<file path="config.mk">
export PLATFORM = asap7
export DESIGN_NAME = alarm_trigger
export DESIGN_NICKNAME = d
export VERILOG_FILES = /design/src/rtl/alarm_trigger.sv
export SDC_FILE = /design/constraint.sdc
export NUM_CORES = 1
export LEC_CHECK = 0
export BUFFER_PORTS_ARGS = -buffer_cell BUFx2_ASAP7_75t_R
export CAP_MARGIN = 20
export CORE_MARGIN = 1
export CORE_UTILIZATION = 47
export CORNER = TC
export CTS_CLUSTER_SIZE = 12
export DETAILED_ROUTE_END_ITERATION = 7
export PLACE_DENSITY = 0.8
export SLEW_MARGIN = 15
export SYNTH_ARGS = -nofsm -noshare
export SYNTH_HDL_FRONTEND = slang
export SYNTH_SLANG_ARGS = --single-unit
export TNS_END_PERCENT = 20
</file>
<file path="constraint.sdc">
# times in ps, capacitances in fF
create_clock -name clk -period 300 [get_ports clk]
set_input_delay 60 -clock clk [delete_from_list [all_inputs] [get_ports clk]]
set_output_delay 60 -clock clk [all_outputs]
set_load 2 [all_outputs]
</file>
<file path="src/rtl/alarm_trigger.sv">
// Alarm trigger: raises `alarm` on the rising edge of a time-of-day match and holds it
// until stop, snooze or ring timeout. Snooze support is built only when ALARM_SNOOZE_EN is defined.
module alarm_trigger #(
  parameter int RING_S   = 60,
  parameter int SNOOZE_S = 300
) (
  input  logic       clk,
  input  logic       reset,
  input  logic       tick_1hz,
  input  logic [4:0] cur_hh,
  input  logic [5:0] cur_mm,
  input  logic [4:0] alm_hh,
  input  logic [5:0] alm_mm,
  input  logic       alm_en,
  input  logic       stop,
  input  logic       snooze,
  output logic       alarm,
  output logic       snoozing
);

`ifdef ALARM_SNOOZE_EN
  localparam int CNT_MAX = (RING_S > SNOOZE_S) ? RING_S : SNOOZE_S;
`else
  localparam int CNT_MAX = RING_S;
`endif
  localparam int CW = $clog2(CNT_MAX + 1);

  localparam logic [CW-1:0] RING_LAST = CW'(RING_S - 1);
`ifdef ALARM_SNOOZE_EN
  localparam logic [CW-1:0] SNOOZE_LAST = CW'(SNOOZE_S - 1);
`endif

`ifdef ALARM_SNOOZE_EN
  typedef enum logic [1:0] {
    IDLE    = 2'd0,
    RINGING = 2'd1,
    SNOOZE  = 2'd2
  } state_t;
`else
  typedef enum logic {
    IDLE    = 1'b0,
    RINGING = 1'b1
  } state_t;
`endif

  state_t        state;
  state_t        state_next;
  logic [CW-1:0] cnt;
  logic          match;
  logic          match_q;
  logic          trig;

  assign match = (cur_hh == alm_hh) && (cur_mm == alm_mm);
  assign trig  = match && !match_q;

  always_ff @(posedge clk or negedge reset) begin
    if (!reset) begin
      match_q <= 1'b0;
    end else begin
      match_q <= match;
    end
  end

  always_ff @(posedge clk or negedge reset) begin
    if (!reset) begin
      state <= IDLE;
    end else begin
      state <= state_next;
    end
  end

  // Disarming overrides every other input, including stop and timeout.
  always_comb begin
    state_next = state;
    if (!alm_en) begin
      state_next = IDLE;
    end else begin
      case (state)
        IDLE: begin
          if (trig) state_next = RINGING;
        end
        RINGING: begin
          if (stop) begin
            state_next = IDLE;
`ifdef ALARM_SNOOZE_EN
          end else if (snooze) begin
            state_next = SNOOZE;
`endif
          end else if (tick_1hz && (cnt == RING_LAST)) begin
            state_next = IDLE;
          end
        end
`ifdef ALARM_SNOOZE_EN
        SNOOZE: begin
          if (stop) begin
            state_next = IDLE;
          end else if (tick_1hz && (cnt == SNOOZE_LAST)) begin
            state_next = RINGING;
          end
        end
`endif
        default: state_next = IDLE;
      endcase
    end
  end

  // Counter restarts on every state change so each phase gets its full duration.
  always_ff @(posedge clk or negedge reset) begin
    if (!reset) begin
      cnt <= '0;
    end else if (state_next != state) begin
      cnt <= '0;
    end else if ((state != IDLE) && tick_1hz) begin
      cnt <= cnt + CW'(1);
    end
  end

  assign alarm = (state == RINGING);

`ifdef ALARM_SNOOZE_EN
  assign snoozing = (state == SNOOZE);
`else
  logic unused_snooze;
  assign unused_snooze = snooze;
  assign snoozing      = 1'b0;
`endif

endmodule
</file>
== After elaboration in Yosys (flattened, before gate mapping) ==
Index checks and enable logic that the tools add are counted.
Cells by class
  add/sub/neg operators: 1
  equality and inequality tests: 4
  muxes and demuxes: 7
  bitwise operators: 1
  reduce and logical (&&, ||, !) cells: 6
Operators with widths (count)
  $mux 6: 2
  $add 6x1->6 const B: 1
  $eq 6x6->1: 1
  $eq 6x6->1 const B: 1
  $eq 5x5->1: 1
  $logic_and 1x1->1: 4
  $mux 1: 4
  $pmux 1 s2: 1
  $reduce_bool 2->1: 1
  $logic_not 1->1: 1
  $ne 1x1->1: 1
  $not 1->1: 1
Word-level totals
  register bits: 8
  input bits: 28
  output and inout port bits: 2
  logic and storage cells: 22

== Logic depth before layout (Yosys ltp) ==
  depth in word-level cells: 8
  depth in mapped cells: 5
  depth with buffers taken out: 5

== Least setup slack after synthesis ==
Ideal clock, no wire load.
  path kind: register -> register
  from: register cnt[0]
  to: register cnt[1]
  library setup time: 21.8 ps
  arrival time: 244.0 ps
  required time: 278.2 ps
  setup slack: 34.2 ps
  cell stages (with the launch flop): 6
  buffers on the path: 0
  clock period less this slack: 265.8 ps
  cells stage by stage: DFFASRHQNx1 -> OR4x1 -> OR5x1 -> NAND2x1 -> OR3x2 -> AND4x2
On the way
  word-level cells in the longest chain between the ends: 8
  elaborated cells between the ends (all ways): 11
  those cells by class: add/sub: 1; eq/ne: 2; mux: 6; reduce/logical: 2
Ends and longest elaborated chain
  start, declared: line 48  | logic [CW-1:0] cnt;
  start signal, assigned: line 114  | cnt <= cnt + CW'(1);
  $eq 6x6->1: line 89  | end else if (tick_1hz && (cnt == RING_LAST)) begin
  $logic_and 1x1->1: line 89
  $mux 1: line 89
  $mux 1: line 83  | if (stop) begin
  $pmux 1 s2: line 78  | case (state)
  $mux 1: line 75  | if (!alm_en) begin
  $ne 1x1->1: line 111  | end else if (state_next != state) begin
  $mux 6 / $reduce_bool 2->1 (equally long branches)
Parallel ways exist; a longest one is shown, timed or not. The select of a mux whose other input is x is not followed.
A chain may end at the register's enable or synchronous reset.

== Worst setup path in the final report ==
  from: register cnt[0]
  to: register cnt[4]
The elaborated chain is that of the path after synthesis.

==> flow_metrics.tcl <==
set metrics [dict create \
    switching_power_mw 0.0180 \
    grt_overflow_total 0 \
    final_cell_mix "BUFx2, XNOR2x2, DFFASRHQNx1, TIEHIx1" \
    placed_cell_area_sq_um 11.4 \
    crit_type "flip-flop to flip-flop" \
    initial_core_util_pct 50.0 \
    slew_violations 0 \
    maxSlewHeadroom_pct 86.4 \
    path_max_fanout 6 \
    ys_ff_latch 8 \
    clk_path_buf_depth 2 \
    num_antenna_cells 0 \
    path_clk_slew_ps 15 \
    power_frac_comb_pct 31.8 \
    cts_root_buffer "BUFx2" \
    seq_area_frac_synth_pct 36.0 \
    numCtsBuffers 3 \
    ff2ff_setup_slack_ps 19 \
    fp.coreArea_sq_um 16.8 \
    htree_levels 1 \
    cts_resized 0 \
    hold_violations 0 \
    grtUsageTotal_pct 6.16 \
    drive_above_1_share_pct 56.5 \
    r2r_cells 5 \
    hold_class "input port to asynchronous set/reset pin" \
    fillers 109 \
    synth_area_sq_um 8.41 \
    wl_um 163 \
    port_buffers 27 \
    area_growth_pct 38.5 \
    rsz0062_at_grt "no" \
    cts.sinks 8 \
    leakage_nw 7.85 \
    pwr-share-seq_pct 34.4 \
    layout.nets 122 \
    post-route-cell-area_sq_um 11.6 \
    grt_pass1_vias 727 \
    drc 0 \
    startpoint_type "flip-flop" \
    period_share_pct 93.5 \
    grt_pass1_wl_um 278 \
    final_common_cell "BUFx2" \
    vias 636 \
    clk_latency_ps 37 \
    internal_power_mw 0.0420 \
    worstPathArrival_ps 299 \
    die_x_um 6.23 \
    rr_startpoint "cnt[0]$_DFFE_PN0P_" \
    wl_per_cell_um 1.34 \
    power_frac_clock_pct 33.9 \
    setup-violations-final 0 \
    yosysUniqueCellTypes 24 \
    finalSetupTns_ps 0 \
    peakVddDrop_mv 1.40 \
    postSynthCellCount 56 \
    setup_ws_ps 19.4 \
    switching_share_pct 30.0 \
    drt_first_pass_iters 2 \
    clock_skew_ps 2.47 \
    whs_ps 17.4 \
    avgViaCountPerCell 5.21 \
    drtAntennaViolNets 0 \
    gp_congestion 0.478 \
    powerDensity_nw_per_um2 5150 \
    finalPower_mw 0.0600 \
    grt_start_max_net_pins 9 \
    drtIter0Drc 1 \
    cap_violations 0 \
    max_freq_ghz 3.56 \
    synth_warnings 1 \
    dp_hpwl_um 149 \
    critPathRequiredTime_ps 319 \
    min_period_ps 281 \
    worstSetupEndpointType "flip-flop" \
    fp.dieH_um 6.23 \
    status "complete, no violations" \
    cts_setup_buffers 0 \
    holdBufCountCts 0 \
    die_area_sq_um 38.8 \
    io_pins 30 \
    worst_pin_slew_ps 43.4 \
    syn_avg_cell_area_sq_um 0.150 \
    rows 15 \
    dp_slack_ps 20.5 \
    cts_tree "built" \
    r2r_end "cnt[4]$_DFFE_PN0P_" \
]
[how the worst max path moves through the flow]
stage | slack (ps) | to | cells past startpoint | from
final | 19 | cnt[4]$_DFFE_PN0P_ | 5 | cnt[0]$_DFFE_PN0P_
after global routing | 13 | cnt[4]$_DFFE_PN0P_ | 5 | cnt[0]$_DFFE_PN0P_
after CTS | 21 | cnt[4]$_DFFE_PN0P_ | 5 | cnt[0]$_DFFE_PN0P_
after detailed placement | 21 | cnt[1]$_DFFE_PN0P_ | 5 | cnt[0]$_DFFE_PN0P_
after global placement | 25 | cnt[1]$_DFFE_PN0P_ | 5 | cnt[0]$_DFFE_PN0P_
after floorplan | 34 | cnt[1]$_DFFE_PN0P_ | 5 | cnt[0]$_DFFE_PN0P_
[critical path: stages (launching register included)]
cell         delay [ps]
DFFASRHQNx1          73
OR4x1                47
OR5x1                54
NAND2x1              22
OR3x2                29
AND4x2               36
[power by group through the flow]
stage	Sequential (mW)	Clock (mW)	Combinational [mW]
final	0.0206	0.0203	0.0191
after floorplan	0.0209	0	0.0118
after detailed placement	0.0211	0	0.0191
after global routing	0.0207	0.0218	0.0200
after CTS	0.0207	0.0205	0.0191
after global placement	0.0210	0	0.0188
[cell families (layout without fill, tap and decap cells)]
| kind of cell | after synthesis | count (layout) | synth area share, % |
|---|---|---|---|
| AOI/OAI and AO/OA | 5 | 5 | 6.41 |
| xor gates and xnor gates | 13 | 13 | 24.8 |
| buffers and inverters | 6 | 35 | 4.68 |
| DFF | 8 | 8 | 36.0 |
| other | 2 | 9 | 1.04 |
| and+or+nand+nor | 22 | 22 | 27.0 |
[Yosys cell counts]
library cell	n	area share (%)
OR5x1	1	1.4
OR4x1	2	2.4
AND5x1	1	1.4
OR3x1	1	1.0
OAI21x1	2	2.8
AND4x1	2	2.4
XOR2x2	2	3.8
XNOR2x2	11	21
AO21x1	1	1.0
TIELOx1	1	0.52
AOI21x1	1	1.4
AND4x2	4	5.5
NAND2x1	3	3.1
OA21x2	1	1.2
OR3x2	1	1.2
INVx1	4	2.1
DFFASRHQNx1	8	36
OR4x2	1	1.4
BUFx2	1	0.87
NAND3x1	1	1.9
AND3x1	4	4.2
OR2x2	1	1.0
TIEHIx1	1	0.52
BUFx6f	1	1.7
[per-layer routing]
layer	GRT usage, %	wire length, um	vias to the layer above
M7	0	0	-
M6	0	0	0
M1	-	-	259
M4	3.24	20	18
M5	5.34	17	0
M3	12.3	77	48
M2	9.65	47	311
[area by class of cell]
| class | count | area (sq um) | share of cell area [%] |
|---|---|---|---|
| Multi-Input combinational cell | 40 | 4.90 | 42.1 |
| Sequential cell | 8 | 3.03 | 26.0 |
| Timing Repair Buffer | 28 | 2.06 | 17.6 |
| Tap cell | 30 | 0.875 | 7.51 |
| Tie cell | 9 | 0.394 | 3.38 |
| Clock buffer | 3 | 0.219 | 1.88 |
| Inverter | 4 | 0.175 | 1.50 |
[sequential cells by signal, summed over array words and instances, names as in the netlist]
signal and flops:
cnt 6, match_q 1, alarm 1
[per-stage QoR]
stage,util [%],std cells
2_1_floorplan,-,63
3_3_place_gp,67.9,119
3_5_place_dp,67.9,119
4_1_cts,69.2,122
5_1_grt,69.2,122
6_report,69.2,122
Note: power is estimated with default switching activity, not from simulation.
